Note: the PDK is modified. The flow below ran on IHP SG13G2 with a modified .lib file, in which the cells' delays, pin capacitances and power were randomly rescaled. The results are therefore not those of the original IHP SG13G2. The other PDK files (.lef, .gds, wire RC) are unchanged.

--- config.mk ---
export PLATFORM = ihp-sg13g2
export DESIGN_NAME = uart_program_loader
export DESIGN_NICKNAME = d
export VERILOG_FILES = /design/src/rtl/uart_program_loader.sv
export SDC_FILE = /design/constraint.sdc
export NUM_CORES = 1
export LEC_CHECK = 0
export BUFFER_PORTS_ARGS = -buffer_cell sg13g2_buf_1
export CAP_MARGIN = 15
export CORE_AREA = 17 17 111 95
export CTS_CLUSTER_SIZE = 5
export DETAILED_ROUTE_END_ITERATION = 16
export DIE_AREA = 0 0 128 112
export GPL_TIMING_DRIVEN = 0
export LIB_FILES = /design/modified/sg13g2_stdcell_typ_1p20V_25C.lib
export PLACE_DENSITY_LB_ADDON = 0.12
export SLEW_MARGIN = 20
export SYNTH_ARGS = -nofsm -noshare
export SYNTH_HDL_FRONTEND = slang
export SYNTH_SLANG_ARGS = --single-unit
export TNS_END_PERCENT = 5
--- constraint.sdc ---
create_clock -name Clk -period 1.9 [get_ports Clk]
set_input_delay 0.19 -clock Clk [delete_from_list [all_inputs] [get_ports Clk]]
set_output_delay 0.19 -clock Clk [all_outputs]
set_load 0.02 [all_outputs]
--- src/rtl/uart_program_loader.sv ---
`timescale 1ns/1ps
// -----------------------------------------------------------------------------
// uart_program_loader
//
// Receives 8N1 UART frames on RX while Load is high and writes each good byte
// into a program memory through a simple write port. Successive bytes go to
// successive addresses. The address wraps modulo Mem_depth. After Mem_depth
// writes, Full latches and further writes are suppressed. Reception continues
// while Full is set. A bad stop bit sets the sticky FE flag, and the byte is
// dropped.
//
// Parameters
//   Baudrate   clock cycles per UART bit (even, >= 4)
//   Mem_depth  program-memory size in bytes (power of two, <= 32)
//
// Ports
//   Clk      in   single clock, rising edge
//   Reset    in   asynchronous, active-high reset
//   RX       in   UART serial line (idle high, LSB first)
//   Load     in   level: 1 = loader enabled; a rising edge restarts at addr 0
//   Wr_en    out  one-cycle program-memory write strobe
//   Wr_addr  out  write address
//   Wr_data  out  last good received byte (valid with Wr_en)
//   FE       out  sticky frame-error flag
//   Full     out  Mem_depth bytes written since Load rose
//   Busy     out  frame reception in progress
// -----------------------------------------------------------------------------
module uart_program_loader #(
  parameter int Baudrate  = 24,
  parameter int Mem_depth = 32
) (
  input  logic       Clk,
  input  logic       Reset,
  input  logic       RX,
  input  logic       Load,
  output logic       Wr_en,
  output logic [4:0] Wr_addr,
  output logic [7:0] Wr_data,
  output logic       FE,
  output logic       Full,
  output logic       Busy
);

  localparam int            TW        = $clog2(Baudrate);
  localparam logic [TW-1:0] T_HALF    = TW'(Baudrate / 2 - 1);
  localparam logic [TW-1:0] T_FULL    = TW'(Baudrate - 1);
  localparam logic [4:0]    ADDR_LAST = 5'(Mem_depth - 1);

  localparam logic [1:0] S_IDLE  = 2'd0;
  localparam logic [1:0] S_START = 2'd1;
  localparam logic [1:0] S_DATA  = 2'd2;
  localparam logic [1:0] S_STOP  = 2'd3;

  // Synchronizer and edge-detect history
  logic rx_meta_q, rxs_q, rxs_prev_q;
  logic load_prev_q;

  // Receiver and write-port state
  logic [1:0]    state_q,   state_d;
  logic [TW-1:0] timer_q,   timer_d;
  logic [2:0]    bit_idx_q, bit_idx_d;
  logic [7:0]    shift_q,   shift_d;
  logic          wr_en_q,   wr_en_d;
  logic [4:0]    addr_q,    addr_d;
  logic [7:0]    data_q,    data_d;
  logic          fe_q,      fe_d;
  logic          full_q,    full_d;

  logic rx_fall;
  logic load_rise;
  logic stop_hit;

  // The synchronizer resets to the idle-line level. This avoids a false
  // start edge when reset is released.
  // NOTE: sequential state uses non-blocking (<=) so every flop samples
  // pre-edge values; blocking here would create order-dependent races.
  always_ff @(posedge Clk or posedge Reset) begin
    if (Reset) begin
      rx_meta_q   <= 1'b1;
      rxs_q       <= 1'b1;
      rxs_prev_q  <= 1'b1;
      load_prev_q <= 1'b0;
    end else begin
      rx_meta_q   <= RX;
      rxs_q       <= rx_meta_q;
      rxs_prev_q  <= rxs_q;
      load_prev_q <= Load;
    end
  end

  assign rx_fall   = rxs_prev_q & ~rxs_q;
  assign load_rise = Load & ~load_prev_q;
  // Stop-bit sample point. It is only honoured while the loader is enabled.
  assign stop_hit  = Load && (state_q == S_STOP) && (timer_q == T_FULL);

  // NOTE: every variable assigned here gets a default first, so no path can
  // leave it unassigned and infer a latch.
  always_comb begin
    state_d   = state_q;
    timer_d   = timer_q;
    bit_idx_d = bit_idx_q;
    shift_d   = shift_q;
    wr_en_d   = 1'b0;
    addr_d    = addr_q;
    data_d    = data_q;
    fe_d      = fe_q;
    full_d    = full_q;

    case (state_q)
      S_IDLE: begin
        if (Load && rx_fall) begin
          state_d = S_START;
          timer_d = '0;
        end
      end
      S_START: begin
        // At mid start bit, confirm the line is still low. Otherwise treat
        // the edge as a glitch.
        if (timer_q == T_HALF) begin
          timer_d   = '0;
          bit_idx_d = '0;
          state_d   = rxs_q ? S_IDLE : S_DATA;
        end else begin
          timer_d = timer_q + 1'b1;
        end
      end
      S_DATA: begin
        if (timer_q == T_FULL) begin
          timer_d = '0;
          // LSB arrives first, so shift right and insert at the MSB.
          shift_d = {rxs_q, shift_q[7:1]};
          if (bit_idx_q == 3'd7) begin
            state_d = S_STOP;
          end else begin
            bit_idx_d = bit_idx_q + 3'd1;
          end
        end else begin
          timer_d = timer_q + 1'b1;
        end
      end
      S_STOP: begin
        // Return straight to IDLE. The next falling edge can be caught on
        // the following cycle, which allows back-to-back frames.
        if (timer_q == T_FULL) begin
          timer_d = '0;
          state_d = S_IDLE;
        end else begin
          timer_d = timer_q + 1'b1;
        end
      end
      default: state_d = S_IDLE;
    endcase

    // Dropping Load abandons any frame in flight.
    if (!Load) begin
      state_d   = S_IDLE;
      timer_d   = '0;
      bit_idx_d = '0;
    end

    if (stop_hit) begin
      if (rxs_q) begin
        data_d  = shift_q;
        wr_en_d = ~full_q;
      end else begin
        fe_d = 1'b1;
      end
    end

    // The address advances the cycle after the strobe. The last slot sets
    // Full together with the wrap back to zero.
    if (wr_en_q && Load) begin
      addr_d = (addr_q + 5'd1) & ADDR_LAST;
      if (addr_q == ADDR_LAST) begin
        full_d = 1'b1;
      end
    end

    // A new load session starts from a clean slate.
    if (load_rise) begin
      addr_d = '0;
      fe_d   = 1'b0;
      full_d = 1'b0;
    end
  end

  always_ff @(posedge Clk or posedge Reset) begin
    if (Reset) begin
      state_q   <= S_IDLE;
      timer_q   <= '0;
      bit_idx_q <= '0;
      shift_q   <= '0;
      wr_en_q   <= 1'b0;
      addr_q    <= '0;
      data_q    <= 8'h00;
      fe_q      <= 1'b0;
      full_q    <= 1'b0;
    end else begin
      state_q   <= state_d;
      timer_q   <= timer_d;
      bit_idx_q <= bit_idx_d;
      shift_q   <= shift_d;
      wr_en_q   <= wr_en_d;
      addr_q    <= addr_d;
      data_q    <= data_d;
      fe_q      <= fe_d;
      full_q    <= full_d;
    end
  end

  assign Wr_en   = wr_en_q;
  assign Wr_addr = addr_q;
  assign Wr_data = data_q;
  assign FE      = fe_q;
  assign Full    = full_q;
  assign Busy    = (state_q != S_IDLE);

endmodule

--- ihp-sg13g2_excerpts/config.mk ---
# Excerpt of ihp-sg13g2/config.mk
# A value set with ?= is a default, which the design's own settings replace.
export DONT_USE_CELLS += \
sg13g2_lgcp_1 \
sg13g2_sighold \
sg13g2_slgcp_1 \
sg13g2_dfrbp_2
export IO_PLACER_V ?= Metal2
export IO_PLACER_H ?= Metal3
export MIN_ROUTING_LAYER    ?= Metal2
export MAX_ROUTING_LAYER    ?= Metal5
--- ihp-sg13g2_excerpts/tech.lef ---
# Excerpt of ihp-sg13g2/lef/sg13g2_tech.lef
LAYER Metal2
  TYPE ROUTING ;
  DIRECTION VERTICAL ;
  PITCH 0.48 ;
  WIDTH 0.20 ;
END Metal2
LAYER Metal3
  TYPE ROUTING ;
  DIRECTION HORIZONTAL ;
  PITCH 0.42 ;
  WIDTH 0.20 ;
END Metal3
LAYER Metal4
  TYPE ROUTING ;
  DIRECTION VERTICAL ;
  PITCH 0.48 ;
  WIDTH 0.20 ;
END Metal4
LAYER Metal5
  TYPE ROUTING ;
  DIRECTION HORIZONTAL ;
  PITCH 0.42 ;
  WIDTH 0.20 ;
END Metal5
# Excerpt of ihp-sg13g2/lef/sg13g2_stdcell.lef
SITE CoreSite
  CLASS CORE ;
  SIZE 0.48 BY 3.78 ;
END CoreSite
--- ihp-sg13g2_excerpts/setRC.tcl ---
# Excerpt of ihp-sg13g2/setRC.tcl
# kohm/um and pF/um, for estimates until the routed wires are extracted.
set_layer_rc -layer Metal2 -resistance 2.53519E-03 -capacitance 1.69121E-04
set_layer_rc -layer Metal3 -resistance 1.54329E-03 -capacitance 1.82832E-04
set_layer_rc -layer Metal4 -resistance 6.31424E-04 -capacitance 1.66454E-04
set_layer_rc -layer Metal5 -resistance 6.84051E-04 -capacitance 8.57431E-05
set_wire_rc -signal -resistance 2.07259E-03 -capacitance 1.73072E-04
set_wire_rc -clock -resistance 2.48603E-03 -capacitance 1.44812E-04
--- ihp-sg13g2_excerpts/modified/cells.lib ---
/* modified .lib: these are not the original PDK's values */
/* Excerpt of the modified library that the flow read. It holds, for a selection of cell families,
   the type with the most total area after synthesis (run 1). It also covers part of the worst setup
   path after layout (run 1). Some of that path's arcs have their delay table, with only the index
   points near the path's slews and loads. Of an arc's conditions, only those that set its delay on
   the path are kept. Further tables are examples, with their first few index points only. Other
   cells, attributes and tables are omitted. */
/* /design/modified/sg13g2_stdcell_typ_1p20V_25C.lib (modified) */
library (sg13g2_stdcell_typ_1p20V_25C) {
  delay_model : table_lookup;
  capacitive_load_unit (1,pf);
  leakage_power_unit : "1pW";
  time_unit : "1ns";
  voltage_unit : "1V";
  input_threshold_pct_fall : 50;
  input_threshold_pct_rise : 50;
  nom_voltage : 1.2;
  output_threshold_pct_fall : 50;
  output_threshold_pct_rise : 50;
  slew_lower_threshold_pct_fall : 20;
  slew_lower_threshold_pct_rise : 20;
  slew_upper_threshold_pct_fall : 80;
  slew_upper_threshold_pct_rise : 80;
  power_lut_template (POWER_7x7ds1) {
    variable_1 : input_transition_time;
    variable_2 : total_output_net_capacitance;
  }
  lu_table_template (TIMING_DELAY_7x7ds1) {
    variable_1 : input_net_transition;
    variable_2 : total_output_net_capacitance;
  }
  power_lut_template (passive_POWER_7x1ds1) {
    variable_1 : input_transition_time;
  }
  cell (sg13g2_a21oi_1) {
    area : 9.072;
    cell_leakage_power : 224.375;
    pin (Y) {
      direction : "output";
      function : "!((A1*A2)+B1)";
      max_capacitance : 0.3;
      timing () {
        related_pin : "A1";
        timing_sense : negative_unate;
        timing_type : combinational;
        cell_rise (TIMING_DELAY_7x7ds1) {
          index_1 ("0.0186, 0.0966");
          index_2 ("0.001, 0.0234, 0.039");
          values ( \
            "0.0318989, 0.121518, 0.18274", \
            "0.0494005, 0.14359, 0.205101" \
          );
        }
      }
    }
    pin (A1) {
      direction : "input";
      capacitance : 0.00313448;
      rise_capacitance : 0.00310536;
      fall_capacitance : 0.0031636;
    }
    pin (A2) {
      direction : "input";
      capacitance : 0.00317147;
      rise_capacitance : 0.00321965;
      fall_capacitance : 0.00312329;
    }
    pin (B1) {
      direction : "input";
      capacitance : 0.00299342;
      rise_capacitance : 0.00306675;
      fall_capacitance : 0.0029201;
    }
  }
  cell (sg13g2_and2_1) {
    area : 9.072;
    cell_leakage_power : 155.499;
    pin (X) {
      direction : "output";
      function : "(A*B)";
      max_capacitance : 0.3;
      timing () {
        related_pin : "A";
        timing_sense : positive_unate;
        timing_type : combinational;
        cell_rise (TIMING_DELAY_7x7ds1) {
          index_1 ("0.0186, 0.0966, 0.174");
          index_2 ("0.001, 0.0234");
          values ( \
            "0.0404415, 0.0824", \
            "0.0600772, 0.102629", \
            "0.0729627, 0.116019" \
          );
        }
      }
    }
    pin (A) {
      direction : "input";
      capacitance : 0.00272054;
      rise_capacitance : 0.00272248;
      fall_capacitance : 0.00271859;
    }
    pin (B) {
      direction : "input";
      capacitance : 0.00271365;
      rise_capacitance : 0.00277077;
      fall_capacitance : 0.00265653;
    }
  }
  cell (sg13g2_buf_1) {
    area : 7.2576;
    cell_leakage_power : 217.324;
    pin (X) {
      direction : "output";
      function : "A";
      max_capacitance : 0.3;
      timing () {
        related_pin : "A";
        timing_sense : positive_unate;
        timing_type : combinational;
        cell_rise (TIMING_DELAY_7x7ds1) {
          index_1 ("0.0186, 0.0966, 0.174, 0.3294, 0.6408");
          index_2 ("0.001, 0.0234, 0.039, 0.0648");
          values ( \
            "0.0318086, 0.0738016, 0.10169, 0.147724", \
            "0.0531036, 0.0955059, 0.12344, 0.169402", \
            "0.0664243, 0.109299, 0.13718, 0.183219", \
            "0.0850611, 0.129731, 0.157559, 0.20339", \
            "0.110116, 0.159365, 0.186955, 0.232728" \
          );
        }
      }
    }
    pin (A) {
      direction : "input";
      capacitance : 0.00251236;
      rise_capacitance : 0.00254493;
      fall_capacitance : 0.0024798;
    }
  }
  cell (sg13g2_buf_4) {
    area : 14.5152;
    pin (X) {
      direction : "output";
      function : "A";
      max_capacitance : 1.2;
      timing () {
        related_pin : "A";
        timing_sense : positive_unate;
        timing_type : combinational;
        cell_fall (TIMING_DELAY_7x7ds1) {
          index_1 ("0.0186, 0.0966");
          index_2 ("0.001, 0.0936");
          values ( \
            "0.0399645, 0.0810534", \
            "0.0639009, 0.105635" \
          );
        }
      }
    }
    pin (A) {
      direction : "input";
      capacitance : 0.00410939;
      rise_capacitance : 0.00428371;
      fall_capacitance : 0.00393507;
    }
  }
  cell (sg13g2_dfrbpq_1) {
    area : 48.9888;
    cell_leakage_power : 704.512;
    pin (Q) {
      direction : "output";
      function : "IQ";
      max_capacitance : 0.3;
      timing () {
        related_pin : "CLK";
        timing_sense : non_unate;
        timing_type : rising_edge;
        cell_rise (TIMING_DELAY_7x7ds1) {
          index_1 ("0.0186, 0.0966, 0.174");
          index_2 ("0.001, 0.0234");
          values ( \
            "0.10004, 0.141796", \
            "0.124085, 0.166209", \
            "0.140513, 0.18256" \
          );
        }
      }
    }
    pin (CLK) {
      direction : "input";
      capacitance : 0.00290816;
      rise_capacitance : 0.00311782;
      fall_capacitance : 0.00266357;
      internal_power () {
        rise_power (passive_POWER_7x1ds1) {
          index_1 ("0.0186, 0.0966");
          values ( \
            "0.00773276, 0.00746235" \
          );
        }
      }
    }
    pin (D) {
      direction : "input";
      capacitance : 0.0014906;
      rise_capacitance : 0.00148001;
      fall_capacitance : 0.00150121;
    }
    pin (RESET_B) {
      direction : "input";
      capacitance : 0.00534099;
      rise_capacitance : 0.00535142;
      fall_capacitance : 0.0053323;
    }
    ff (IQ,IQN) {
      clear : "RESET_B'";
      clocked_on : "CLK";
      next_state : "D";
    }
  }
  cell (sg13g2_inv_1) {
    area : 5.4432;
    cell_leakage_power : 114.036;
    pin (Y) {
      direction : "output";
      function : "!(A)";
      max_capacitance : 0.3;
      timing () {
        related_pin : "A";
        timing_sense : negative_unate;
        timing_type : combinational;
        cell_rise (TIMING_DELAY_7x7ds1) {
          index_1 ("0.0186, 0.0966");
          index_2 ("0.001, 0.0234, 0.039");
          values ( \
            "0.0232381, 0.0959335, 0.144795", \
            "0.0450117, 0.143938, 0.194746" \
          );
        }
      }
    }
    pin (A) {
      direction : "input";
      capacitance : 0.00306817;
      rise_capacitance : 0.00312354;
      fall_capacitance : 0.00301281;
    }
  }
  cell (sg13g2_mux2_1) {
    area : 18.144;
    cell_leakage_power : 295.607;
    pin (X) {
      direction : "output";
      function : "(!S*A0)+(S*A1)";
      max_capacitance : 0.3;
      timing () {
        related_pin : "S";
        timing_sense : negative_unate;
        timing_type : combinational;
        when : "(A0 * !A1)";
        cell_fall (TIMING_DELAY_7x7ds1) {
          index_1 ("0.0966, 0.174");
          index_2 ("0.001, 0.0234");
          values ( \
            "0.127274, 0.176118", \
            "0.143017, 0.191773" \
          );
        }
      }
      internal_power () {
        related_pin : "S";
        rise_power (POWER_7x7ds1) {
          index_1 ("0.0186, 0.0966");
          index_2 ("0.001, 0.0234");
          values ( \
            "0.00553683, 0.005769", \
            "0.00548111, 0.00570151" \
          );
        }
      }
    }
    pin (A0) {
      direction : "input";
      capacitance : 0.00294738;
      rise_capacitance : 0.00299239;
      fall_capacitance : 0.00290236;
    }
    pin (A1) {
      direction : "input";
      capacitance : 0.00305769;
      rise_capacitance : 0.00310251;
      fall_capacitance : 0.00301286;
    }
    pin (S) {
      direction : "input";
      capacitance : 0.00535333;
      rise_capacitance : 0.00540239;
      fall_capacitance : 0.00530427;
    }
  }
  cell (sg13g2_nand2_1) {
    area : 7.2576;
    cell_leakage_power : 93.4324;
    pin (Y) {
      direction : "output";
      function : "!(A*B)";
      max_capacitance : 0.3;
      internal_power () {
        related_pin : "B";
        rise_power (POWER_7x7ds1) {
          index_1 ("0.0186, 0.0966");
          index_2 ("0.001, 0.0234, 0.039");
          values ( \
            "0.00157288, 0.00169185, 0.00167195", \
            "0.00144987, 0.00158208, 0.00158627" \
          );
        }
      }
    }
    pin (A) {
      direction : "input";
      capacitance : 0.00225103;
      rise_capacitance : 0.00228356;
      fall_capacitance : 0.00221849;
    }
    pin (B) {
      direction : "input";
      capacitance : 0.00232293;
      rise_capacitance : 0.0024149;
      fall_capacitance : 0.00223096;
    }
  }
  cell (sg13g2_nand3_1) {
    area : 9.072;
    pin (Y) {
      direction : "output";
      function : "!(A*B*C)";
      max_capacitance : 0.3;
      timing () {
        related_pin : "C";
        timing_sense : negative_unate;
        timing_type : combinational;
        cell_fall (TIMING_DELAY_7x7ds1) {
          index_1 ("0.0186, 0.0966");
          index_2 ("0.001, 0.0234");
          values ( \
            "0.0422918, 0.14246", \
            "0.0613407, 0.165585" \
          );
        }
      }
    }
    pin (A) {
      direction : "input";
      capacitance : 0.00224622;
      rise_capacitance : 0.00227428;
      fall_capacitance : 0.00221816;
    }
    pin (B) {
      direction : "input";
      capacitance : 0.0023474;
      rise_capacitance : 0.00242963;
      fall_capacitance : 0.00226517;
    }
    pin (C) {
      direction : "input";
      capacitance : 0.00232375;
      rise_capacitance : 0.0024182;
      fall_capacitance : 0.00222931;
    }
  }
  cell (sg13g2_nor2_1) {
    area : 7.2576;
    cell_leakage_power : 208.138;
    pin (Y) {
      direction : "output";
      function : "!(A+B)";
      max_capacitance : 0.3;
    }
    pin (A) {
      direction : "input";
      capacitance : 0.00319271;
      rise_capacitance : 0.00316279;
      fall_capacitance : 0.00322264;
    }
    pin (B) {
      direction : "input";
      capacitance : 0.00306501;
      rise_capacitance : 0.00314241;
      fall_capacitance : 0.00298761;
    }
  }
  cell (sg13g2_nor4_1) {
    area : 10.8864;
    pin (Y) {
      direction : "output";
      function : "!(A+B+C+D)";
      max_capacitance : 0.3;
      timing () {
        related_pin : "C";
        timing_sense : negative_unate;
        timing_type : combinational;
        cell_rise (TIMING_DELAY_7x7ds1) {
          index_1 ("0.0186, 0.0966, 0.174");
          index_2 ("0.001, 0.0234");
          values ( \
            "0.110323, 0.411939", \
            "0.13737, 0.441137", \
            "0.156558, 0.468801" \
          );
        }
      }
    }
    pin (A) {
      direction : "input";
      capacitance : 0.00313609;
      rise_capacitance : 0.00310002;
      fall_capacitance : 0.00317214;
    }
    pin (B) {
      direction : "input";
      capacitance : 0.00315315;
      rise_capacitance : 0.00314356;
      fall_capacitance : 0.00316273;
    }
    pin (C) {
      direction : "input";
      capacitance : 0.00312095;
      rise_capacitance : 0.00313548;
      fall_capacitance : 0.0031064;
    }
    pin (D) {
      direction : "input";
      capacitance : 0.00297422;
      rise_capacitance : 0.00307068;
      fall_capacitance : 0.00287777;
    }
  }
  cell (sg13g2_o21ai_1) {
    area : 9.072;
    cell_leakage_power : 240.616;
    pin (Y) {
      direction : "output";
      function : "!((A1+A2)*B1)";
      max_capacitance : 0.3;
      timing () {
        related_pin : "A1";
        timing_sense : negative_unate;
        timing_type : combinational;
        cell_rise (TIMING_DELAY_7x7ds1) {
          index_1 ("0.0186, 0.0966, 0.174");
          index_2 ("0.001, 0.0234, 0.039");
          values ( \
            "0.0594889, 0.199028, 0.294576", \
            "0.08486, 0.227868, 0.323668", \
            "0.101357, 0.252551, 0.348701" \
          );
        }
      }
    }
    pin (A1) {
      direction : "input";
      capacitance : 0.00354013;
      rise_capacitance : 0.00363739;
      fall_capacitance : 0.00344287;
    }
    pin (A2) {
      direction : "input";
      capacitance : 0.00350763;
      rise_capacitance : 0.00370392;
      fall_capacitance : 0.00331134;
    }
    pin (B1) {
      direction : "input";
      capacitance : 0.00337011;
      rise_capacitance : 0.0034646;
      fall_capacitance : 0.00327562;
    }
  }
  cell (sg13g2_or2_1) {
    area : 9.072;
    cell_leakage_power : 140.172;
    pin (X) {
      direction : "output";
      function : "(A+B)";
      max_capacitance : 0.3;
      timing () {
        related_pin : "A";
        timing_sense : positive_unate;
        timing_type : combinational;
        cell_rise (TIMING_DELAY_7x7ds1) {
          index_1 ("0.0186, 0.0966");
          index_2 ("0.001, 0.0234");
          values ( \
            "0.0360747, 0.0782982", \
            "0.0598595, 0.102418" \
          );
        }
      }
    }
    pin (A) {
      direction : "input";
      capacitance : 0.00298719;
      rise_capacitance : 0.00297575;
      fall_capacitance : 0.00299861;
    }
    pin (B) {
      direction : "input";
      capacitance : 0.00277952;
      rise_capacitance : 0.00284224;
      fall_capacitance : 0.00271678;
    }
  }
  cell (sg13g2_xnor2_1) {
    area : 14.5152;
    cell_leakage_power : 409.011;
    pin (Y) {
      direction : "output";
      function : "!(A^B)";
      max_capacitance : 0.3;
      timing () {
        related_pin : "A";
        timing_sense : non_unate;
        timing_type : combinational;
        cell_rise (TIMING_DELAY_7x7ds1) {
          index_1 ("0.0186, 0.0966, 0.174");
          index_2 ("0.001, 0.0234");
          values ( \
            "0.0609236, 0.208785", \
            "0.0917703, 0.244813", \
            "0.110933, 0.275931" \
          );
        }
      }
    }
    pin (A) {
      direction : "input";
      capacitance : 0.00612775;
      rise_capacitance : 0.00616393;
      fall_capacitance : 0.00609157;
    }
    pin (B) {
      direction : "input";
      capacitance : 0.00554626;
      rise_capacitance : 0.00556947;
      fall_capacitance : 0.00552304;
    }
  }
}
(results with the modified .lib)
# The excerpt's cells in the synthesized netlist (run 1)
# synth_cells_by_type
cell_type	count	total_area_um2
dfrbpq_1	38	1861.6
mux2_1	15	272.2
nand2_1	13	94.3
a21oi_1	10	90.7
o21ai_1	10	90.7
nor2_1	9	65.3
inv_1	11	59.9
nand3_1	6	54.4
or2_1	5	45.4
nor4_1	2	21.8
and2_1	2	18.1
buf_1	2	14.5
buf_4	1	14.5
xnor2_1	1	14.5
types not in the excerpt (12)	32	351.9
total	157	3069.9

# Cell delays on the worst setup path of the routed design (run 1)
# With extracted wires. A load is pins plus wire; the timer also models wire resistance, so a delay can differ from the table's value at that load.
# layout_path_start
kind	flip-flop to flip-flop
launch_clk_at_ns	0.1391
# layout_arcs
cell_type	pins	edge_in_out	wire_delay_in_ns	input_slew_ns	fanout	load_pF	arc_delay_ns	out_arrival_ns
dfrbpq_1	CLK to Q	rise to rise	0.0000	0.0284	6	0.0221	0.1423	0.2814
nand3_1	C to Y	rise to fall	0.0000	0.0619	1	0.0048	0.0700	0.3515
buf_4	A to X	fall to fall	0.0000	0.0491	7	0.0292	0.0616	0.4132
nor4_1	C to Y	fall to rise	0.0004	0.0234	3	0.0149	0.2986	0.7122
buf_1	A to X	rise to rise	0.0002	0.3345	3	0.0170	0.1174	0.8298
buf_1	A to X	rise to rise	0.0003	0.0528	8	0.0521	0.1343	0.9644
mux2_1	S to X	rise to fall	0.0004	0.1387	1	0.0036	0.1415	1.1064
# layout_path_end
t_arrival_ns	1.1064
required_ns	1.9625
slack_ns	0.8561

(results with the modified .lib)
==> impl_metrics.py, run 1 <==
metrics = {
    "status": {
        "status": "complete, no violations",
    },
    "global_route": {
        "track_usage_pct": 4.97,
        "grt_first_pass_wirelength_um": 7720,
        "grt_antenna_before_repair": 0,
        "grt_pass1_vias": 1245,
        "grt_overflow": 0,
        "grt_max_degree": 9,
    },
    "sta": {
        "finalSetupViolCount": 0,
        "drv_slew": 0,
        "drv_fanout": 0,
        "final_hold_viol_count": 0,
        "min_period_over_period_pct": 54.9,
        "fin_crit_ps": 1040,
        "maxClockFrequency_mhz": 958,
        "skew_ps": 4.05,
        "relSlewSlack_pct": 79.9,
        "worst_slew_pin_slew_ps": 503,
        "tns_ps": 0,
        "rsz0062_at_grt": "false",
    },
    "hold_path": {
        "whs_path_depth": 0,
        "min-delay-start": "rx_meta_q",
        "hold_end": "rxs_q",
        "hp-class": "reg -> reg",
    },
    "flow_run": {
        "drv_cap": 0,
    },
    "clocking": {
        "cts.sinks": 38,
        "clkTransAtPathRegs_ps": 30,
        "cts_buffer_depth": 2,
        "cts-resized-gates": 0,
        "insertion_delay_ps": 140,
        "numCtsBuffers": 9,
        "ctsHoldBuffers": 0,
        "htreeDepth": 3,
        "cts_tree": "built",
        "postCtsSetupBuffers": 0,
        "root_buffer": "buf_4",
    },
    "pwr": {
        "p_seq_share_pct": 69.3,
        "intPower_uw": 895,
        "cellPowerDensity_mw_per_mm2": 324,
        "sw_frac_of_total_pct": 19.3,
        "power.combinational.fraction_pct": 3.0,
        "clockPowerShare_pct": 27.7,
        "ir_drop_mv": 1.25,
        "p_leak_nw": 466,
        "power_switching_uw": 214,
    },
    "setup_path": {
        "r2r_end": "shift_q[5]",
        "crit_family": "simple AND/OR/NAND/NOR gates",
        "arrival_ps": 1110,
        "cp.depth": 6,
        "rrSetupSlack_ps": 860,
        "crit_chain": "nand3_1 -> buf_4 -> nor4_1 -> buf_1 -> buf_1 -> mux2_1",
        "worst-path-buf-inv": 3,
        "cpMaxStageDelayCell": "nor4_1",
        "critPathRequiredTime_ps": 1960,
        "cp-start-kind": "flop",
        "worstSetupPathType": "reg -> reg",
        "critPathMostFrequentCell": "buf_1",
        "timing.rr.start": "timer_q[2]",
        "endpoint_kind": "flop",
        "slowest_delay_ps": 300,
        "cp_max_fo": 8,
        "r2r_cells": 6,
    },
    "die": {
        "num_rows": 20,
        "fp.dieH_um": 112,
        "die_area_sq_mm": 0.0143,
        "taps": 0,
        "ios": 21,
        "core_area_sq_mm": 0.00708,
        "start_util_pct": 43.4,
        "die_w_um": 128,
    },
    "detailed_routing": {
        "wl_per_cell_um": 23.7,
        "antenna_left": 0,
        "drt-pass1-iter-count": 4,
        "drt_wl_total_um": 4700,
        "drc": 0,
        "routed_via_density": 6.09,
        "drtIter0Drc": 89,
        "num_vias": 1206,
    },
    "layout": {
        "insertedDiodeCount": 0,
        "final_nets": 202,
        "layout_commonest_cell": "dfrbpq_1",
        "drive_above_1_share_pct": 7.58,
        "layout_common_cells": "38 x dfrbpq_1, 32 x buf_1, 15 x mux2_1",
        "syn_to_final_growth_pct": 11.7,
        "finalNonFillerCells": 198,
        "n_fill_cell": 415,
    },
    "synthesis": {
        "ys_warn_count": 1,
        "syn_inst": 157,
        "ys_types": 26,
        "synthesis.area_sq_mm": 0.00307,
        "synth-seq-cells": 38,
        "seq_area_frac_synth_pct": 60.6,
        "avgSynthCellArea_sq_um": 19.6,
        "synth_fp_nets": 161,
    },
    "place": {
        "numPlacedInstances": 187,
        "detailed_place_hpwl_um": 3500,
        "port_buffers": 20,
        "place_congestion": 0.453,
    },
}
==> stage by stage <==
| step | setup WS (ps) | total power [mW] | cell area (sq um) | utilization [%] | hold slack [ps] |
|---|---|---|---|---|---|
| floorplan | 840 | 0.795 | 3070 | - | 116 |
| global placement | 548 | 0.806 | 3220 | 45.4 | 117 |
| detailed placement | 758 | 0.809 | 3290 | 46.5 | 117 |
| CTS | 872 | 1.12 | 3430 | 48.5 | 117 |
| global route | 764 | 1.16 | 3430 | 48.5 | 118 |
| finish | 856 | 1.11 | 3430 | 48.5 | 117 |
==> cells by family after synthesis <==
| group | share of synthesized area (%) |
|---|---|
| and+or+nand+nor | 17.4 |
| DFF | 60.6 |
| AOI/OAI and AO/OA | 9.51 |
| muxes | 8.87 |
| buffers and inverters | 3.13 |
| xor gates and xnor gates | 0.473 |
==> state kept, by name, summed over array words and instances (netlist names) <==
name         flops
rxs_prev_q       1
rxs_q            1
FE               1
Wr_en            1
Full             1
Wr_data          8
Wr_addr          5
rx_meta_q        1
load_prev_q      1
timer_q          5
bit_idx_q        3
state_q          2
shift_q          8
==> worst register-to-register path, stage by stage, from the launching register on <==
cell      delay, ps
dfrbpq_1        140
nand3_1          70
buf_4            60
nor4_1          300
buf_1           120
buf_1           130
mux2_1          140
==> metal layers <==
layer	wire length (um)	part of all wire, %	GRT usage (%)
Metal5	0	0	0
Metal4	17	0.36	0
Metal3	2050	44	7.85
Metal2	2630	56	12.6
==> synth_stat cells <==
master	n	area, sq um
inv_1	11	59.9
nand4_1	3	32.7
a21o_1	5	63.5
dfrbpq_1	38	1860
nor2_1	9	65.3
nand3_1	6	54.4
nand2_1	13	94.3
inv_2	1	7.26
nand2b_1	5	45.4
a221oi_1	1	14.5
mux2_1	15	272
buf_4	1	14.5
a22oi_1	3	32.5
buf_1	2	14.5
o21ai_1	10	90.7
nor3_1	6	54.4
nor2b_1	3	27.2
or2_1	5	45.4
or4_2	1	16.3
xnor2_1	1	14.5
a21oi_1	10	90.7
nor4_1	2	21.8
or3_1	1	12.7
or3_2	2	29.0
nor3_2	1	16.3
and2_1	2	18.1
==> cell type report <==
class	instances	area [sq um]	area share, %
Multi-Input combinational cell	104	1110	32.4
Buffer	3	29.0	0.847
Clock inverter	2	10.9	0.317
Sequential cell	38	1860	54.3
Clock buffer	9	131	3.81
Timing Repair Buffer	30	218	6.35
Inverter	12	67.1	1.96
==> power groups by stage <==
| stage | sequential [mW] | combinational [mW] | clock [mW] |
|---|---|---|---|
| 5_1_grt | 0.769 | 0.0390 | 0.354 |
| 3_5_place_dp | 0.775 | 0.0346 | 0 |
| 6_report | 0.769 | 0.0337 | 0.307 |
| 4_1_cts | 0.769 | 0.0347 | 0.319 |
| 2_1_floorplan | 0.774 | 0.0218 | 0 |
| 3_3_place_gp | 0.775 | 0.0303 | 0 |
==> how the worst max path moves through the flow <==
stage               start          to  slack (ps)
6_report       timer_q[2]  shift_q[5]         860
5_1_grt        timer_q[2]  shift_q[5]         760
4_1_cts        timer_q[2]  shift_q[5]         870
3_5_place_dp         Load  timer_q[3]         760
3_3_place_gp        Reset  timer_q[4]         550
2_1_floorplan       Reset          FE         840
Power figures use the tool's default switching activity.
==> run 2, diff against run 1 <==
==> constraint.sdc (replaced) <==
create_clock -name Clk -period 0.9 [get_ports Clk]
set_input_delay 0.09 -clock Clk [delete_from_list [all_inputs] [get_ports Clk]]
set_output_delay 0.09 -clock Clk [all_outputs]
set_load 0.02 [all_outputs]
(results with the modified .lib)
==> run 2 against run 1 <==
Effect of this change: combinational power rose by 120%; critical path depth did not move; maximum frequency rose by 22%; non-clock buffer count did not move; total power rose by 110%; via count barely moved; final area rose by 1.0%; die area did not move; largest cell class unchanged; largest power group unchanged.
==> impl_metrics.py, run 2 (synthesis gave the netlist of run 1 again) <==
metrics = {
    "status": {
        "status": "complete, no violations",
    },
    "flow_run": {
        "drv_cap": 0,
    },
    "die": {
        "die_area_sq_mm": 0.0143,
        "start_util_pct": 43.4,
        "fp.dieH_um": 112,
        "ios": 21,
        "core_area_sq_mm": 0.00708,
        "num_rows": 20,
        "die_w_um": 128,
        "taps": 0,
    },
    "layout": {
        "insertedDiodeCount": 0,
        "drive_above_1_share_pct": 11.6,
        "n_fill_cell": 409,
        "final_nets": 202,
        "layout_common_cells": "36 x dfrbpq_1, 30 x buf_1, 15 x mux2_1",
        "layout_commonest_cell": "dfrbpq_1",
        "syn_to_final_growth_pct": 12.8,
    },
    "sta": {
        "maxClockFrequency_mhz": 1170,
        "rsz0062_at_grt": "false",
        "tns_ps": 0,
        "timing.hold.ws_ps": 31.0,
        "relSlewSlack_pct": 88.7,
        "skew_ps": 4.45,
        "fin_crit_ps": 853,
        "min_period_over_period_pct": 94.7,
        "drv_fanout": 0,
        "worst_slew_pin_slew_ps": 282,
        "finalSetupViolCount": 0,
        "drv_slew": 0,
        "final_hold_viol_count": 0,
    },
    "detailed_routing": {
        "drtIter0Drc": 76,
        "drt-pass1-iter-count": 4,
        "drc": 0,
        "wl_per_cell_um": 24.2,
        "drt_wl_total_um": 4790,
        "routed_via_density": 6.10,
        "num_vias": 1207,
        "antenna_left": 0,
    },
    "pwr": {
        "cellPowerDensity_mw_per_mm2": 676,
        "ir_drop_mv": 4.56,
        "p_leak_nw": 462,
    },
    "setup_path": {
        "worstSetupPathType": "reg -> reg",
        "critPathRequiredTime_ps": 960,
        "cp_max_fo": 8,
        "cp-start-kind": "flop",
        "arrival_ps": 910,
        "endpoint_kind": "flop",
    },
    "clocking": {
        "htreeDepth": 3,
        "cts_buffer_depth": 2,
        "ctsHoldBuffers": 0,
        "cts_tree": "built",
        "insertion_delay_ps": 140,
        "postCtsSetupBuffers": 0,
        "numCtsBuffers": 9,
        "root_buffer": "buf_4",
        "clkTransAtPathRegs_ps": 30,
        "cts.sinks": 38,
    },
    "place": {
        "port_buffers": 20,
        "place_congestion": 0.453,
        "detailed_place_hpwl_um": 3510,
    },
    "global_route": {
        "track_usage_pct": 4.98,
        "grt_antenna_before_repair": 0,
        "grt_max_degree": 9,
        "grt_overflow": 0,
        "grt_first_pass_wirelength_um": 7770,
        "grt_pass1_vias": 1263,
    },
    "hold_path": {
        "hp-class": "in -> reg",
    },
}
## run 2: changes by cell type in the layout (fill, tap and decap cells not counted), moves of 2 or more
cell      before  now
buf_1         32   30
dfrbpq_1      38   36
dfrbpq_2       0    2
inv_1         13   11
inv_2          1    3
## run 2: area by class of cell
cell class	count	area, sq um	share of cell area [%]
Buffer	3	29.0	0.838
Multi-Input combinational cell	104	1130	32.6
Inverter	12	70.8	2.04
Timing Repair Buffer	30	227	6.55
Sequential cell	38	1870	53.9
Clock inverter	2	10.9	0.314
Clock buffer	9	131	3.77
## run 2: through the flow
step / power (mW) / utilization [%] / setup WS [ps] / cell area, sq um / instances
final: 2.34 / 48.9 / 47.3 / 3460 / 198
after global routing: 2.43 / 48.9 / 2.57 / 3460 / 198
after CTS: 2.36 / 48.9 / 6.11 / 3460 / 198
after detailed placement: 1.71 / 46.5 / -159 / 3290 / 187
after global placement: 1.70 / 45.5 / -193 / 3220 / 177
after floorplan: 1.68 / - / -36.1 / 3070 / 157
## run 2: where the power goes
| group | switching (mW) | internal (mW) |
|---|---|---|
| combinational | 0.0570 | 0.0171 |
| clock | 0.380 | 0.262 |
| sequential | 0.0128 | 1.61 |
## run 2: final timing paths
| kind | from | endpoint | slack [ps] | cells after the start |
|---|---|---|---|---|
| min reg2reg | rx_meta_q | rxs_q | 120 | 0 |
| min | RX | rx_meta_q | 30 | 2 |
| max | timer_q[2] | Wr_data[7] | 50 | 6 |
| min in group asynchronous | Reset | shift_q[4] | 100 | 2 |
| max reg2reg | timer_q[2] | Wr_data[7] | 50 | 6 |
| max in group asynchronous | Reset | rxs_q | 460 | 4 |
## run 2: critical path, cell delays in order (launching register included)
cell      delay, ps
dfrbpq_2        130
nand3_1          60
buf_4            60
or4_2           150
nor3_2          140
buf_4           120
mux2_1          120
## run 2: routing by layer
metal   track usage [%]  routed length (um)  vias to the layer above
Metal1                -                   -                      662
Metal2             12.8                2650                      538
Metal3             7.73                2120                        7
Metal4                0                  21                        0
Metal5                0                   0                        -
## run 2: timing repair
action | CTS | global route
cloned | 0 | 0
resized for setup | 5 | 3
setup endpoints to repair | 18 | 15
pin swaps | 0 | 2
==> run 3, diff against run 2 <==
==> constraint.sdc (replaced) <==
create_clock -name Clk -period 0.9 [get_ports Clk]
set_input_delay 0 -clock Clk [delete_from_list [all_inputs] [get_ports Clk]]
set_output_delay 0 -clock Clk [all_outputs]
set_load 0.02 [all_outputs]
(results with the modified .lib)
==> run 3 against run 2 <==
Effect of this change: sequential power is essentially flat; maximum frequency increased by 1.8%; worst setup slack better by 15 ps; die area unchanged; wire length is 1.4% higher; cell count grew 5.6%; clock skew rose by 1.7 ps; total power is 3.6% higher; flip-flop and latch count is the same; sequential share of layout area shrank 1.5 points; clock power grew 12%; combinational power grew 7.7%; critical path type unchanged; highest routed layer unchanged.
==> impl_metrics.py, run 3 (synthesis gave the netlist of run 1 again) <==
metrics = {
    "detailed_routing": {
        "drtIter0Drc": 68,
        "wl_per_cell_um": 23.2,
        "routed_via_density": 5.99,
        "drt_wl_total_um": 4860,
        "drt-pass1-iter-count": 4,
        "antenna_left": 0,
        "drc": 0,
        "num_vias": 1251,
    },
    "setup_path": {
        "endpoint_kind": "flop",
        "cp_max_fo": 8,
        "cp-start-kind": "flop",
        "critPathRequiredTime_ps": 970,
        "worstSetupPathType": "reg -> reg",
        "arrival_ps": 900,
    },
    "pwr": {
        "power_switching_uw": 485,
        "p_leak_nw": 455,
        "power.combinational.fraction_pct": 3.3,
        "clockPowerShare_pct": 29.7,
        "ir_drop_mv": 3.17,
        "cellPowerDensity_mw_per_mm2": 680,
        "p_seq_share_pct": 67.0,
        "sw_frac_of_total_pct": 20.0,
        "intPower_mw": 1.94,
    },
    "die": {
        "fp.dieH_um": 112,
        "num_rows": 20,
        "start_util_pct": 43.4,
        "die_area_sq_mm": 0.0143,
        "core_area_sq_mm": 0.00708,
        "taps": 0,
        "ios": 21,
        "die_w_um": 128,
    },
    "clocking": {
        "insertion_delay_ps": 140,
        "cts_tree": "built",
        "cts_buffer_depth": 2,
        "cts.sinks": 38,
        "root_buffer": "buf_4",
        "htreeDepth": 3,
        "numCtsBuffers": 9,
        "clkTransAtPathRegs_ps": 30,
    },
    "layout": {
        "regArea_sq_mm": 0.00187,
        "layout_common_cells": "37 x buf_1, 35 x dfrbpq_1, 15 x mux2_1",
        "insertedDiodeCount": 0,
        "n_fill_cell": 402,
        "finalNonFillerCells": 209,
        "layout_commonest_cell": "buf_1",
        "syn_to_final_growth_pct": 16.1,
        "multi_input_area_sq_mm": 0.00113,
        "drive_above_1_share_pct": 12.0,
        "final_nets": 208,
    },
    "global_route": {
        "grt_antenna_before_repair": 0,
        "grt_overflow": 0,
        "grt_pass1_vias": 1272,
        "grt_max_degree": 9,
        "grt_first_pass_wirelength_um": 8040,
        "track_usage_pct": 5.15,
    },
    "sta": {
        "final_hold_viol_count": 0,
        "maxClockFrequency_mhz": 1190,
        "skew_ps": 6.13,
        "drv_fanout": 0,
        "finalSetupViolCount": 0,
        "drv_slew": 0,
        "min_period_over_period_pct": 93.1,
        "fin_crit_ps": 838,
        "relSlewSlack_pct": 90.5,
        "setup_slack_ps": 62.2,
        "worst_slew_pin_slew_ps": 237,
        "rsz0062_at_grt": "false",
    },
    "status": {
        "status": "complete, no violations",
    },
    "hold_path": {
        "hp-class": "in -> async",
    },
    "flow_run": {
        "drv_cap": 0,
    },
    "place": {
        "place_congestion": 0.453,
        "numPlacedInstances": 187,
        "detailed_place_hpwl_um": 3470,
        "pre_cts_ws_ps": -79.8,
        "port_buffers": 20,
    },
}
run 3: changes by cell type in the layout (fill, tap and decap cells not counted):
cell	change
inv_2	-1
buf_2	+2
inv_1	+1
dlygate4sd3_1	+2
dfrbpq_2	+1
dfrbpq_1	-1
buf_1	+7
run 3: area by class of cell:
cell class	count	area share [%]
clock inverters	2	0.305
multi-input cells	104	31.7
inverters	12	1.93
clock buffers	14	4.68
flip-flops and latches	38	52.4
repair buffers	36	8.19
plain buffers	3	0.814
run 3: per-stage QoR:
| step | setup TNS, ps | hold slack, ps | instance area, sq um | util, % | total power [mW] |
|---|---|---|---|---|---|
| floorplan | 0 | 20.6 | 3080 | - | 1.68 |
| global placement | -11790 | 80.6 | 3220 | 45.5 | 1.70 |
| detailed placement | -616 | 79.3 | 3290 | 46.5 | 1.71 |
| CTS | 0 | 27.2 | 3520 | 49.8 | 2.45 |
| global route | 0 | 25.3 | 3570 | 50.4 | 2.54 |
| finish | 0 | 27.1 | 3570 | 50.4 | 2.43 |
run 3: worst max-delay path, stage by stage (launching register included):
cell      delay (ps)
dfrbpq_2         130
nand3_1           60
buf_4             60
or4_2            140
nor3_2           140
buf_4            110
mux2_1           120
run 3: repair_timing:
item | in CTS | in global routing
endpoints found under the setup margin | 18 | 16
resized for setup | 3 | 3
pin swaps | 0 | 2
setup buffers | 0 | 4
endpoints found under the hold margin | 2 | 0
hold buffers | 2 | 0
run 3: power groups by stage:
stage / registers [mW] / logic [mW] / clock network [mW]
2_1_floorplan: 1.63 / 0.0459 / 0
3_3_place_gp: 1.64 / 0.0643 / 0
3_5_place_dp: 1.64 / 0.0721 / 0
4_1_cts: 1.62 / 0.0779 / 0.745
5_1_grt: 1.63 / 0.0920 / 0.822
6_report: 1.62 / 0.0798 / 0.721
run 3: per-layer routing:
layer   track usage (%)  vias to the layer above  routed length [um]
Metal2             13.4                      563                2700
Metal1                -                      672                   -
Metal3             7.80                       16                2090
Metal4                0                        0                  70
Metal5                0                        -                   0
run 3: worst paths after layout:
check,depth (start not counted),from,end,slack (ps)
max,6,timer_q[0],Wr_data[7],60
min,2,Reset,shift_q[4],30
max in group asynchronous,4,Reset,Wr_data[5],530
min in group Clk,0,rx_meta_q,rxs_q,120
max reg2reg,6,timer_q[0],Wr_data[7],60
min reg2reg,0,rx_meta_q,rxs_q,120
